**config.mk**
```make
export PLATFORM = ihp-sg13g2
export DESIGN_NAME = pipe_ratio_div
export DESIGN_NICKNAME = d
export VERILOG_FILES = /design/src/rtl/pipe_pkg.sv /design/src/rtl/pipe_div_step.sv /design/src/rtl/pipe_ratio_div.sv
export SDC_FILE = /design/constraint.sdc
export NUM_CORES = 1
export LEC_CHECK = 0
export ABC_AREA = 1
export BUFFER_PORTS_ARGS = -buffer_cell sg13g2_buf_2
export CAP_MARGIN = 40
export CORE_ASPECT_RATIO = 1.25
export CORE_MARGIN = 20
export CORE_UTILIZATION = 51
export DETAILED_ROUTE_END_ITERATION = 6
export PLACE_DENSITY = 0.9
export SLEW_MARGIN = 20
export SYNTH_ARGS = -nofsm -noshare
export SYNTH_HDL_FRONTEND = slang
export SYNTH_HIERARCHICAL = 1
export SYNTH_SLANG_ARGS = --single-unit
```
**constraint.sdc**
```tcl
create_clock -name clk -period 1.9 [get_ports clk]
set_clock_uncertainty 0.05 [all_clocks]
set_input_delay 0.095 -clock clk [delete_from_list [all_inputs] [get_ports clk]]
set_output_delay 0.095 -clock clk [all_outputs]
set_load 0.02 [all_outputs]
```
**src/rtl/pipe_pkg.sv**
```systemverilog
// Shared types and default widths for the pixel pipeline stages.
package pipe_pkg;
  localparam int DEF_QQ = 12;
  localparam int DEF_SS = 11;
  localparam int DEF_RW = 16;
  localparam int DEF_RF = 12;

  typedef enum logic [1:0] {IDLE = 2'd0, CALC = 2'd1, DONE = 2'd2} div_st_t;
endpackage

```
**src/rtl/pipe_div_step.sv**
```systemverilog
// One restoring-division iteration: shift in a dividend bit, compare, conditionally subtract.
module pipe_div_step #(
  parameter int W = 23
)(
  input  logic [W-1:0] r_i,
  input  logic         din_i,
  input  logic [W-1:0] d_i,
  output logic [W-1:0] r_o,
  output logic         q_o
);
  logic [W:0] rs;

  assign rs  = {r_i, din_i};
  assign q_o = (rs >= {1'b0, d_i});
  // The remainder is always below the divisor, so W bits hold it after the subtract.
  assign r_o = q_o ? W'(rs - {1'b0, d_i}) : rs[W-1:0];
endmodule

```
**src/rtl/pipe_ratio_div.sv**
```systemverilog
// Iterative ratio Q = IS*2^RF/IT, one quotient bit per clock, ival/irdy -> oval/ordy.
// Build option: PIPE_RATIO_DIV_ROUND_EN adds one guard bit and rounds half up.
module pipe_ratio_div
  import pipe_pkg::*;
#(
  parameter int QQ = DEF_QQ,
  parameter int SS = DEF_SS,
  parameter int RW = DEF_RW,
  parameter int RF = DEF_RF
)(
  input  logic             clk,
  input  logic             rst_n,
  input  logic             ival,
  output logic             irdy,
  input  logic             ieof,
  input  logic             isol,
  input  logic             ierr,
  input  logic [15:0]      ibk,
  input  logic [15:0]      iir,
  input  logic [QQ+SS-1:0] iis,
  input  logic [QQ+SS-1:0] iit,
  input  logic             ordy,
  output logic             oval,
  output logic             oeof,
  output logic             osol,
  output logic             oerr,
  output logic [15:0]      obk,
  output logic [15:0]      oir,
  output logic [RW-1:0]    oq
);
  localparam int W  = QQ + SS;
  localparam int SH = RW - RF;
  localparam int CW = $clog2(RW + 2);
`ifdef PIPE_RATIO_DIV_ROUND_EN
  localparam int NIT = RW + 1;
`else
  localparam int NIT = RW;
`endif

  div_st_t         st_q, st_d;
  logic [CW-1:0]   cnt_q;
  logic [W-1:0]    r_q, it_q, r_nx, is_sh;
  logic [RW-1:0]   dv_q, res;
  logic [NIT-2:0]  q_q;
  logic [NIT-1:0]  q_nx;
  logic            qb, iack, zero, sat, last;
  logic            oeof_q, osol_q, oerr_q;
  logic [15:0]     obk_q, oir_q;
  logic [RW-1:0]   oq_q;

  assign oval  = (st_q == DONE);
  assign irdy  = (st_q == IDLE) | (oval & ordy);
  assign iack  = ival & irdy;
  assign is_sh = iis >> SH;
  assign zero  = (iit == '0);
  assign sat   = ~zero & (is_sh >= iit);
  assign last  = (cnt_q == CW'(NIT - 1));

  pipe_div_step #(.W(W)) u_step (
    .r_i   (r_q),
    .din_i (dv_q[RW-1]),
    .d_i   (it_q),
    .r_o   (r_nx),
    .q_o   (qb)
  );

  assign q_nx = {q_q, qb};

`ifdef PIPE_RATIO_DIV_ROUND_EN
  logic [RW:0] qr;
  // Low bit of the extended quotient is the half-LSB guard bit.
  assign qr  = {1'b0, q_nx[NIT-1:1]} + {{RW{1'b0}}, q_nx[0]};
  assign res = qr[RW] ? {RW{1'b1}} : qr[RW-1:0];
`else
  assign res = q_nx;
`endif

  always_comb begin
    st_d = st_q;
    case (st_q)
      CALC:    if (last) st_d = DONE;
      DONE:    if (ordy) st_d = IDLE;
      default: st_d = st_q;
    endcase
    if (iack) st_d = (zero | sat) ? DONE : CALC;
  end

  always_ff @(posedge clk or negedge rst_n) begin
    if (!rst_n) begin
      st_q   <= IDLE;
      cnt_q  <= '0;
      r_q    <= '0;
      it_q   <= '0;
      dv_q   <= '0;
      q_q    <= '0;
      oq_q   <= '0;
      obk_q  <= '0;
      oir_q  <= '0;
      oeof_q <= 1'b0;
      osol_q <= 1'b0;
      oerr_q <= 1'b0;
    end else begin
      st_q <= st_d;
      if (st_q == CALC) begin
        r_q   <= r_nx;
        dv_q  <= {dv_q[RW-2:0], 1'b0};
        q_q   <= q_nx[NIT-2:0];
        cnt_q <= cnt_q + 1'b1;
        if (last) oq_q <= res;
      end
      // Accept only happens in IDLE or while the held output is leaving.
      if (iack) begin
        it_q   <= iit;
        r_q    <= is_sh;
        dv_q   <= {iis[SH-1:0], {RF{1'b0}}};
        q_q    <= '0;
        cnt_q  <= '0;
        obk_q  <= ibk;
        oir_q  <= iir;
        oeof_q <= ieof;
        osol_q <= isol;
        oerr_q <= ierr | zero;
        if (zero | sat) oq_q <= '1;
      end
    end
  end

  assign oq   = oq_q;
  assign obk  = obk_q;
  assign oir  = oir_q;
  assign oeof = oeof_q;
  assign osol = osol_q;
  assign oerr = oerr_q;
endmodule

```
==> metrics.md, run 1 <==
| Metric | Value |
|---|---|
| Core footprint | `22750 µm²` |
| Tapcells | `0` |
| Routed len/inst | `30.96 µm` |
| Peak Freq | `383.7 MHz` |
| Final worst slack | `-0.7061 ns` |
| Diode count | `0` |
| Outcome | `finished, violations left` |
| Reg clk slew, reported paths | `0.02 ns` |
| Post-synth cell types | `28` |
| Critical Path Fanout Max | `6` |
| Crit end category | `flip-flop` |
| Seq/Total Area, Yosys | `0.5023` |
| Commonest cells in the netlist | `nand2_1 (142), dfrbpq_1 (123), inv_1 (123)` |
| Buffers added on ports | `137` |
| Final Setup Violations | `25` |
| Clk sink count | `123` |
| Chip width | `177.2 µm` |
| Failing checks | `max-fanout violations, negative setup slack` |
| Pin count of the biggest net entering global routing | `17` |
| Overall die height | `211.5 µm` |
| Final Max Tran Viols | `0` |
| FP Rows | `44` |
| Setup TNS | `-16.16 ns` |
| Largest area contributor in the netlist | `dfrbpq_1` |
| Peak VDD IR | `7.104 mV` |
| DRC viols | `0` |
| Max-Slew Margin vs Limit | `0.8788` |
| Synth Warn # | `4` |
| Min Hold Slack | `0.08565 ns` |
| Die area | `37470 µm²` |
| Synth top area cells | `dfrbpq_1 (50%), nand2_1 (8.6%), o21ai_1 (6.7%)` |
| Starting density of the core | `0.5273` |
| Initial antenna violation count | `0` |
| CTS tree | `done` |
| Setup CP Type | `reg2reg` |
| Tot GR Track Use | `0.1280` |
| Syn_nets | `884` |
| Synth Register Bits | `123` |
| Routed Antenna Nets | `0` |
| PwrDens | `411.6 nW/µm²` |
| RSZ-0062 raised after global routing | `yes` |
| Worst-Skew Late Latency | `0.37 ns` |
| # H-tree levels | `5` |
| Top cell type's share of synthesized area | `0.5023` |
| Static leakage | `528.9 nW` |
| CP dominant cell by count | `nand2_2` |
| Total wire length | `37520 µm` |
| Final hold violation count | `0` |
| Period Utilization, post-route | `1.372` |
| TritonRoute pass-1 iters | `5` |
| Clock Path Buffers | `3` |
| Slew @ Worst Pin | `0.3039 ns` |
| Finished Core Util | `0.7628` |
| Worst Path Required | `2.07 ns` |
| Mean Syn Cell Area | `15.01 µm²` |
| Mapped cell area | `12000 µm²` |
| Flop2flop setup slack | `-0.71 ns` |
| Worst hold path class | `in2async` |
| Crit-path slowest cell | `dfrbpq_1` |
| I/O Pins | `138` |
| Final GP Congestion | `0.5488` |
| Worst EP arrival | `2.78 ns` |
| First-pass GRT wire length | `53830 µm` |
| Max-fanout violation count | `1` |
| Min cycle time layout | `2.606 ns` |
| Worst Setup Start Kind | `flip-flop` |
| Largest stage delay, worst path | `0.18 ns` |
| Number of global-route vias before repair | `7424` |
| Root buf cell | `buf_8` |
| Hpwl dp | `19570 µm` |
| Dpl ws | `-0.2358 ns` |
| CTS Buf Count | `49` |
| Max_cap viols | `0` |
| Layout Nets | `1293` |
| Number of DRC markers in iteration 0 | `795` |
| Layout area overhead | `44.66%` |
| Cell with the most instances after synthesis | `nand2_1` |
| Overflow after GRT | `0` |
| DR vias | `7971` |
| DR vias/cell | `6.577` |
| Cells after Synth | `799` |
| Layout cell share with drive strength beyond 1 | `0.2137` |
| Main synth FF type | `dfrbpq_1` |
## flip-flops by register name, summed over array words and instances, names as in the netlist
| register | cells |
|---|---|
| cnt_q | 5 |
| dv_q | 4 |
| it_q | 23 |
| obk | 16 |
| oeof | 1 |
| oerr | 1 |
| oir | 16 |
| oq | 16 |
| osol | 1 |
| q_q | 15 |
| r_q | 23 |
| st_q | 2 |
## power by group
part	internal [mW]	total (mW)	switching, mW
logic	0.159	0.289	0.130
registers	3.31	3.31	0
clock network	2.50	3.54	1.04
total	5.97	7.14	1.17
## area by class of cell
type	instances	area, µm²
fillers	786	5398
multi-input cells	518	5059
inverters	129	718.5
clock inverters	5	27.22
clock buffers	50	1511
repair buffers	387	4010
flip-flops and latches	123	6029
## worst max-delay path, delay by kind of cell (launching register included)
family | cells | cell delay (ns)
AND/OR/NAND/NOR | 19 | 1.72
AO/OA/AOI/OAI | 3 | 0.21
buffers and inverters | 2 | 0.19
flip-flops | 1 | 0.18
XOR/XNOR | 1 | 0.12
## per-stage QoR
| stage | power, mW | instances | cell area (µm²) |
|---|---|---|---|
| after floorplan | 3.375 | 799 | 12100 |
| after global placement | 3.493 | 1011 | 13750 |
| after detailed placement | 3.497 | 1011 | 13750 |
| after CTS | 7.072 | 1207 | 17180 |
| after global routing | 7.281 | 1212 | 17350 |
| final | 7.143 | 1212 | 17350 |
## path summary, 6_finish.rpt
kind	cells after the start	end	startpoint
max	25	r_q[12]	it_q[2]
min	2	cnt_q[3]	rst_n
max reg2reg	25	r_q[12]	it_q[2]
min reg2reg	2	q_q[8]	q_q[8]
max in group asynchronous	3	oq[11]	rst_n
min in group clk	5	st_q[1]	ordy
## cells by family (layout without fill, tap and decap cells)
| kind of cell | after synthesis | in the layout | share of synthesized area |
|---|---|---|---|
| flops | 123 | 123 | 0.5023 |
| buf+inv | 158 | 571 | 0.08697 |
| xor+xnor | 25 | 25 | 0.03025 |
| mux | 38 | 38 | 0.05748 |
| compound gates | 160 | 160 | 0.1273 |
| simple gates | 295 | 295 | 0.1957 |
## per-layer routing
metal,global-route usage,routed length (µm),vias up
Metal1,-,-,3492
Metal4,0.02752,6321,12
Metal3,0.1598,13320,819
Metal2,0.3500,17850,3648
Metal5,0,30,-
## cells in the final DEF, fill, tap and decap left out
| master | synthesis | layout |
|---|---|---|
| buf_1 | 19 | 156 |
| buf_2 | 2 | 140 |
| inv_1 | 123 | 127 |
| dfrbpq_1 | 123 | 121 |
| nand2_1 | 142 | 115 |
| o21ai_1 | 89 | 89 |
| dlygate4sd3_1 | 0 | 83 |
| nor2_1 | 71 | 68 |
| nand2_2 | 12 | 39 |
| mux2_1 | 38 | 38 |
| buf_8 | 6 | 37 |
| a22oi_1 | 34 | 34 |
| a21oi_1 | 34 | 32 |
| xnor2_1 | 20 | 20 |
| buf_16 | 0 | 19 |
| nand2b_1 | 18 | 18 |
| nand3_1 | 15 | 15 |
| nor2b_1 | 13 | 13 |
| nand4_1 | 8 | 8 |
| nor3_1 | 8 | 8 |
| inv_2 | 5 | 6 |
| nor2_2 | 2 | 5 |
| xor2_1 | 5 | 5 |
| a21oi_2 | 2 | 4 |
| nor2b_2 | 3 | 3 |
| dfrbpq_2 | 0 | 2 |
| buf_4 | 2 | 2 |
| nand3b_1 | 1 | 1 |
| nor4_2 | 0 | 1 |
| inv_4 | 1 | 1 |
| nor4_1 | 2 | 1 |
| a21o_1 | 1 | 1 |
## what timing repair did
action | in CTS | in global routing
pin swaps | 3 | 13
endpoints found under the hold margin | 82 | 0
setup buffers | 64 | 9
hold buffers | 83 | 0
gates resized for setup | 19 | 19
endpoints found under the setup margin | 25 | 35
No activity file was read; power rests on OpenSTA's default activity.
==> inputs of run 2 (changes only) <==
==> constraint.sdc (replaced) <==
create_clock -name clk -period 1.9 [get_ports clk]
set_clock_uncertainty 0.05 [all_clocks]
set_input_delay 0.38 -clock clk [delete_from_list [all_inputs] [get_ports clk]]
set_output_delay 0.38 -clock clk [all_outputs]
set_load 0.02 [all_outputs]
==> metrics.md, run 2 (same netlist as run 1, synthesis figures left out) <==
| Metric | Value |
|---|---|
| Overall die height | `211.5 µm (unchanged)` |
| TritonRoute pass-1 iters | `5 (unchanged)` |
| Initial antenna violation count | `0 (unchanged)` |
| Routed len/inst | `24.80 µm (-20%)` |
| Commonest non-fill, non-tap cell in the layout | `buf_2` |
| Pin count of the biggest net entering global routing | `17 (unchanged)` |
| Crit. Startpoint | `r_q[0]` |
| Total wire length | `26760 µm (-29%)` |
| Peak VDD IR | `6.443 mV (-9.3%)` |
| Worst hold path class | `in2reg` |
| Root buf cell | `buf_8` |
| Dpl ws | `-0.2765 ns (-0.04069 ns)` |
| Starting density of the core | `0.5273 (unchanged)` |
| Worst-Skew Late Latency | `0.36 ns (about the same)` |
| Final total power | `6.965 mW (-2.5%)` |
| Worst Setup Start Kind | `flip-flop` |
| Worst EP arrival | `2.40 ns (-0.38 ns)` |
| Period Utilization, post-route | `1.178 (-0.1941)` |
| Layout Nets | `1160 (-10%)` |
| Layout cell share with drive strength beyond 1 | `0.2335 (+0.01985)` |
| Diode count | `0 (unchanged)` |
| Critical Path Fanout Max | `7 (+1)` |
| PwrDens | `448.3 nW/µm² (+8.9%)` |
| # H-tree levels | `5 (unchanged)` |
| Setup CP Type | `reg2reg` |
| Crit end category | `flip-flop` |
| Reg-to-Reg Start | `r_q[0]` |
| Worst Path Required | `2.07 ns (about the same)` |
| I/O Pins | `138 (unchanged)` |
| Overflow after GRT | `0 (unchanged)` |
| Core footprint | `22750 µm² (unchanged)` |
| Max-fanout violation count | `1 (unchanged)` |
| Min Hold Slack | `0.1576 ns (+0.07199 ns)` |
| Routed Antenna Nets | `0 (unchanged)` |
| Peak Freq | `447.0 MHz (+16%)` |
| Die area | `37470 µm² (unchanged)` |
| Max-Slew Margin vs Limit | `0.8813 (+0.002532)` |
| Tapcells | `0 (unchanged)` |
| DR vias/cell | `6.009 (-8.6%)` |
| FP Rows | `44 (unchanged)` |
| Final hold violation count | `0 (unchanged)` |
| Cts hold-fix bufs | `0 (-100%)` |
| First-pass GRT wire length | `41210 µm (-23%)` |
| Commonest cells after routing, fill and taps aside | `buf_2 (143), inv_1 (127), dfrbpq_1 (121), nand2_1 (120), buf_1 (105)` |
| Final Cell Area | `15540 µm² (-10%)` |
| Placed cell area | `13820 µm² (+0.51%)` |
| Tot GR Track Use | `0.09552 (-0.03249)` |
| Final Setup Violations | `25 (unchanged)` |
| Static leakage | `581.7 nW (+10%)` |
| DR vias | `6484 (-19%)` |
| Slew @ Worst Pin | `0.2975 ns (-0.006349 ns)` |
| Reg clk slew, reported paths | `0.03 ns (about the same)` |
| Hold Crit Start | `ibk[11]` |
| Final worst slack | `-0.3373 ns (+0.3688 ns)` |
| CTS tree | `done` |
| Final Max Tran Viols | `0 (unchanged)` |
| Number of global-route vias before repair | `6231 (-16%)` |
| Min cycle time layout | `2.237 ns (-0.3688 ns)` |
| Clk sink count | `123 (unchanged)` |
| RSZ-0062 raised after global routing | `yes` |
| Failing checks | `max-fanout violations, negative setup slack` |
| DRC viols | `0 (unchanged)` |
| Buffers added on ports | `137 (unchanged)` |
| Outcome | `finished, violations left` |
| Number of DRC markers in iteration 0 | `394 (-50%)` |
| Hpwl dp | `20010 µm (+2.3%)` |
| Largest registers | `it_q x23, r_q x23` |
| Clock Path Buffers | `3 (unchanged)` |
| Finished Core Util | `0.6829 (-0.07990)` |
| Max_cap viols | `0 (unchanged)` |
| Layout area overhead | `29.51%` |
| CTS Buf Count | `49 (unchanged)` |
| Chip width | `177.2 µm (unchanged)` |
| Final GP Congestion | `0.5478 (-0.18%)` |
-- run 2: cell types whose count changed in the layout (fill, tap and decap cells not counted), sizes merged --
cell         before  now
dlygate4sd3      83    0
buf             354  304
-- run 2: where the power goes --
| group | internal [mW] | total [mW] | switching (mW) |
|---|---|---|---|
| Combinational | 0.0707 | 0.166 | 0.0955 |
| Clock | 2.50 | 3.49 | 0.984 |
| Sequential | 3.31 | 3.31 | 0 |
-- run 2: final cells by class --
type	instances	area (µm²)
Inverter	129	718.5
Fill cell	1046	7216
Clock inverter	5	27.22
Timing Repair Buffer	254	2230
Clock buffer	50	1511
Sequential cell	123	6029
Multi-Input combinational cell	518	5020
-- run 2: worst max-delay path, cell delays in order, from the launching register on --
cell,delay (ns)
dfrbpq_1,0.19
inv_2,0.05
nand2_1,0.06
a21oi_2,0.07
nor2b_2,0.06
nor2b_2,0.04
nand2_2,0.04
nand3_1,0.10
nand2_1,0.07
nand3_1,0.09
nand2_1,0.06
nand3_1,0.09
nand2_2,0.05
nand2_2,0.05
nand2_2,0.03
nand3_1,0.09
nand2_2,0.05
nand2_2,0.05
nand2_2,0.03
nand4_1,0.10
nand2b_1,0.12
nand2_2,0.13
buf_2,0.14
nand2_2,0.05
o21ai_1,0.05
a22oi_1,0.11
o21ai_1,0.07
-- run 2: final timing paths --
path,to,slack [ns],cells after the start
max,r_q[8],-0.34,26
min,obk[11],0.16,2
max reg2reg,r_q[8],-0.34,26
min reg2reg,q_q[9],0.24,2
max in group asynchronous,it_q[11],1.07,3
min in group asynchronous,obk[9],0.31,2
-- run 2: repair_timing --
action	CTS	global route
pin swaps	2	7
setup buffers	3	6
cloned	0	0
resized for setup	6	17
setup endpoints to repair	25	25
-- run 2: per-stage QoR --
| stage | setup TNS [ns] | std cells |
|---|---|---|
| floorplan | -1.915 | 799 |
| global placement | -3.367 | 1016 |
| detailed placement | -5.662 | 1016 |
| CTS | -6.481 | 1074 |
| global route | -11.72 | 1079 |
| finish | -6.960 | 1079 |
-- run 2: metal layers --
layer   track usage  routed length [µm]  vias to the layer above
Metal1            -                   -                     3238
Metal2       0.2627               14600                     2926
Metal3       0.1316               10200                      315
Metal4     0.003125                1900                        5
Metal5            0                  57                        -
==> inputs of run 3 (changes only) <==
CORE_UTILIZATION = 30   (was 51)
PLACE_DENSITY = 0.61   (was 0.9)
==> metrics.md, run 3 (same netlist as run 1, synthesis figures left out) <==
| Metric | Value |
|---|---|
| CTS Buf Count | `49 (unchanged)` |
| CP Capture Point | `r_q[10]` |
| I/O Pins | `138 (unchanged)` |
| PwrDens | `441.3 nW/µm² (-1.6%)` |
| Critical Path Fanout Max | `3 (-4)` |
| Crit. Startpoint | `r_q[0]` |
| DRC viols | `0 (unchanged)` |
| Peak Freq | `440.0 MHz (-1.5%)` |
| Setup TNS | `-7.820 ns (-0.8596 ns)` |
| Commonest cells after routing, fill and taps aside | `buf_2 (146), inv_1 (127), buf_1 (126), dfrbpq_1 (121), nand2_1 (119)` |
| Layout area overhead | `32.17%` |
| Number of DRC markers in iteration 0 | `277 (-30%)` |
| Worst Setup Start Kind | `flip-flop` |
| Clock Path Buffers | `3 (unchanged)` |
| Core footprint | `39150 µm² (+72%)` |
| R2R Path End | `r_q[10]` |
| DP Cell Count | `1020 (+0.39%)` |
| Worst-Skew Late Latency | `0.37 ns (about the same)` |
| Layout Nets | `1189 (+2.5%)` |
| Reg clk slew, reported paths | `0.03 ns (about the same)` |
| Root buf cell | `buf_8` |
| Diode count | `0 (unchanged)` |
| Max-Slew Margin vs Limit | `0.9054 (+0.02405)` |
| Tot GR Track Use | `0.06414 (-0.03139)` |
| Commonest non-fill, non-tap cell in the layout | `buf_2` |
| Reg-to-Reg Start | `r_q[0]` |
| Slew @ Worst Pin | `0.2372 ns (-0.06031 ns)` |
| Number of global-route vias before repair | `6265 (+0.55%)` |
| Routed len/inst | `24.89 µm (+0.38%)` |
| Failing checks | `max-fanout violations, negative setup slack` |
| Grt Metal4 use | `0 (-0.003125)` |
| Total wire length | `27580 µm (+3.1%)` |
| Tapcells | `0 (unchanged)` |
| Final GP Congestion | `0.5195 (-5.2%)` |
| Area of the multi-input gates | `5033 µm² (+0.25%)` |
| # H-tree levels | `5 (unchanged)` |
| CTS tree | `done` |
| Overall die height | `263.6 µm (+25%)` |
| Buffers added on ports | `137 (unchanged)` |
| Peak VDD IR | `9.584 mV (+49%)` |
| Pin count of the biggest net entering global routing | `17 (unchanged)` |
| Flop2flop setup slack | `-0.37 ns (-0.04 ns)` |
| Final hold violation count | `0 (unchanged)` |
| Min Hold Slack | `0.1544 ns (-0.003231 ns)` |
| Grt Metal3 use | `0.08993 (-0.04163)` |
| Period Utilization, post-route | `1.196 (+0.01852)` |
| DR vias | `6140 (-5.3%)` |
| Hpwl dp | `21760 µm (+8.7%)` |
| Final std cells w/o fill | `1108 (+2.7%)` |
| Worst Path Required | `2.09 ns (+0.02 ns)` |
| Metal2 Usage GRT | `0.1767 (-0.08603)` |
| Finished Core Util | `0.4050 (-0.2778)` |
| Final Max Tran Viols | `0 (unchanged)` |
| Top Usage Layer GRT | `Metal2` |
| FP Rows | `58 (+32%)` |
| Routed Antenna Nets | `0 (unchanged)` |
| Final total power | `6.998 mW (+0.47%)` |
| Initial antenna violation count | `0 (unchanged)` |
| FF+latch area | `6029 µm² (unchanged)` |
| Setup CP Type | `reg2reg` |
| Min cycle time layout | `2.273 ns (+0.03519 ns)` |
| Worst R2R Path Depth | `28 (+7.7%)` |
| TritonRoute pass-1 iters | `4 (-1)` |
| Crit end category | `flip-flop` |
| Largest registers | `it_q x23, r_q x23` |
| Starting density of the core | `0.3065 (-0.2208)` |
| Final Setup Violations | `25 (unchanged)` |
| Static leakage | `1554 nW (+170%)` |
| Die area | `57690 µm² (+54%)` |
| Max-fanout violation count | `1 (unchanged)` |
| Overflow after GRT | `0 (unchanged)` |
| Clk sink count | `123 (unchanged)` |
| RSZ-0062 raised after global routing | `yes` |
| Worst hold path class | `in2reg` |
| Fill cells | `2476 (+140%)` |
| Layout cell share with drive strength beyond 1 | `0.2374 (+0.003815)` |
| Chip width | `218.9 µm (+24%)` |
| Worst EP arrival | `2.46 ns (+0.06 ns)` |
| Crit-path slowest cell | `dfrbpq_2` |
| Final worst slack | `-0.3725 ns (-0.03519 ns)` |
| Largest stage delay, worst path | `0.19 ns (about the same)` |
| Outcome | `finished, violations left` |
| First-pass GRT wire length | `42130 µm (+2.2%)` |
| DR vias/cell | `5.542 (-7.8%)` |
| Max_cap viols | `0 (unchanged)` |
| CP dominant cell by count | `buf_1` |
## run 3: routing by layer
layer | up-vias | routed length, µm
Metal1 | 3285 | -
Metal2 | 2763 | 16390
Metal3 | 92 | 10670
Metal4 | 0 | 522
Metal5 | - | 0
## run 3: final cells by class
class                           instances  share of cell area
Clock buffer                           50             0.09532
Clock inverter                          5            0.001716
Inverter                              129             0.04531
Multi-Input combinational cell        518              0.3174
Sequential cell                       123              0.3803
Timing Repair Buffer                  283              0.1600
## run 3: metrics by stage
step | cell area (µm²) | setup slack [ns]
floorplan | 12100 | -0.09085
global placement | 13900 | -0.1851
detailed placement | 13900 | -0.3030
CTS | 15740 | -0.2331
global route | 15860 | -0.5829
finish | 15860 | -0.3725
## run 3: worst max-delay path: cells and delay by family, from the launching register on
kind / cells / cell delay (ns)
AOI/OAI and AO/OA: 4 / 0.25
xor gates and xnor gates: 1 / 0.10
buffers and inverters: 12 / 0.76
DFF: 1 / 0.19
and+or+nand+nor: 11 / 0.78
## run 3: worst min path at each step
| stage | endpoint | slack [ns] | startpoint | cells after the start |
|---|---|---|---|---|
| 6_report | dv_q[12] | 0.15 | iis[0] | 3 |
| 5_1_grt | dv_q[12] | 0.12 | iis[0] | 3 |
| 4_1_cts | dv_q[12] | 0.13 | iis[0] | 3 |
| 3_5_place_dp | q_q[1] | 0.23 | q_q[1] | 2 |
| 3_3_place_gp | q_q[12] | 0.23 | q_q[12] | 2 |
| 2_1_floorplan | q_q[10] | 0.22 | q_q[10] | 2 |
## run 3: where the power goes
group,internal [mW],switching [mW],total (mW)
Sequential,3.31,0,3.31
Clock,2.50,1.01,3.52
Combinational,0.0700,0.0966,0.167
## run 3: timing repair
action	CTS	global route
endpoints found under the setup margin	25	25
pin swaps	6	5
hold buffers	0	0
resized for setup	19	9
setup buffers	36	7
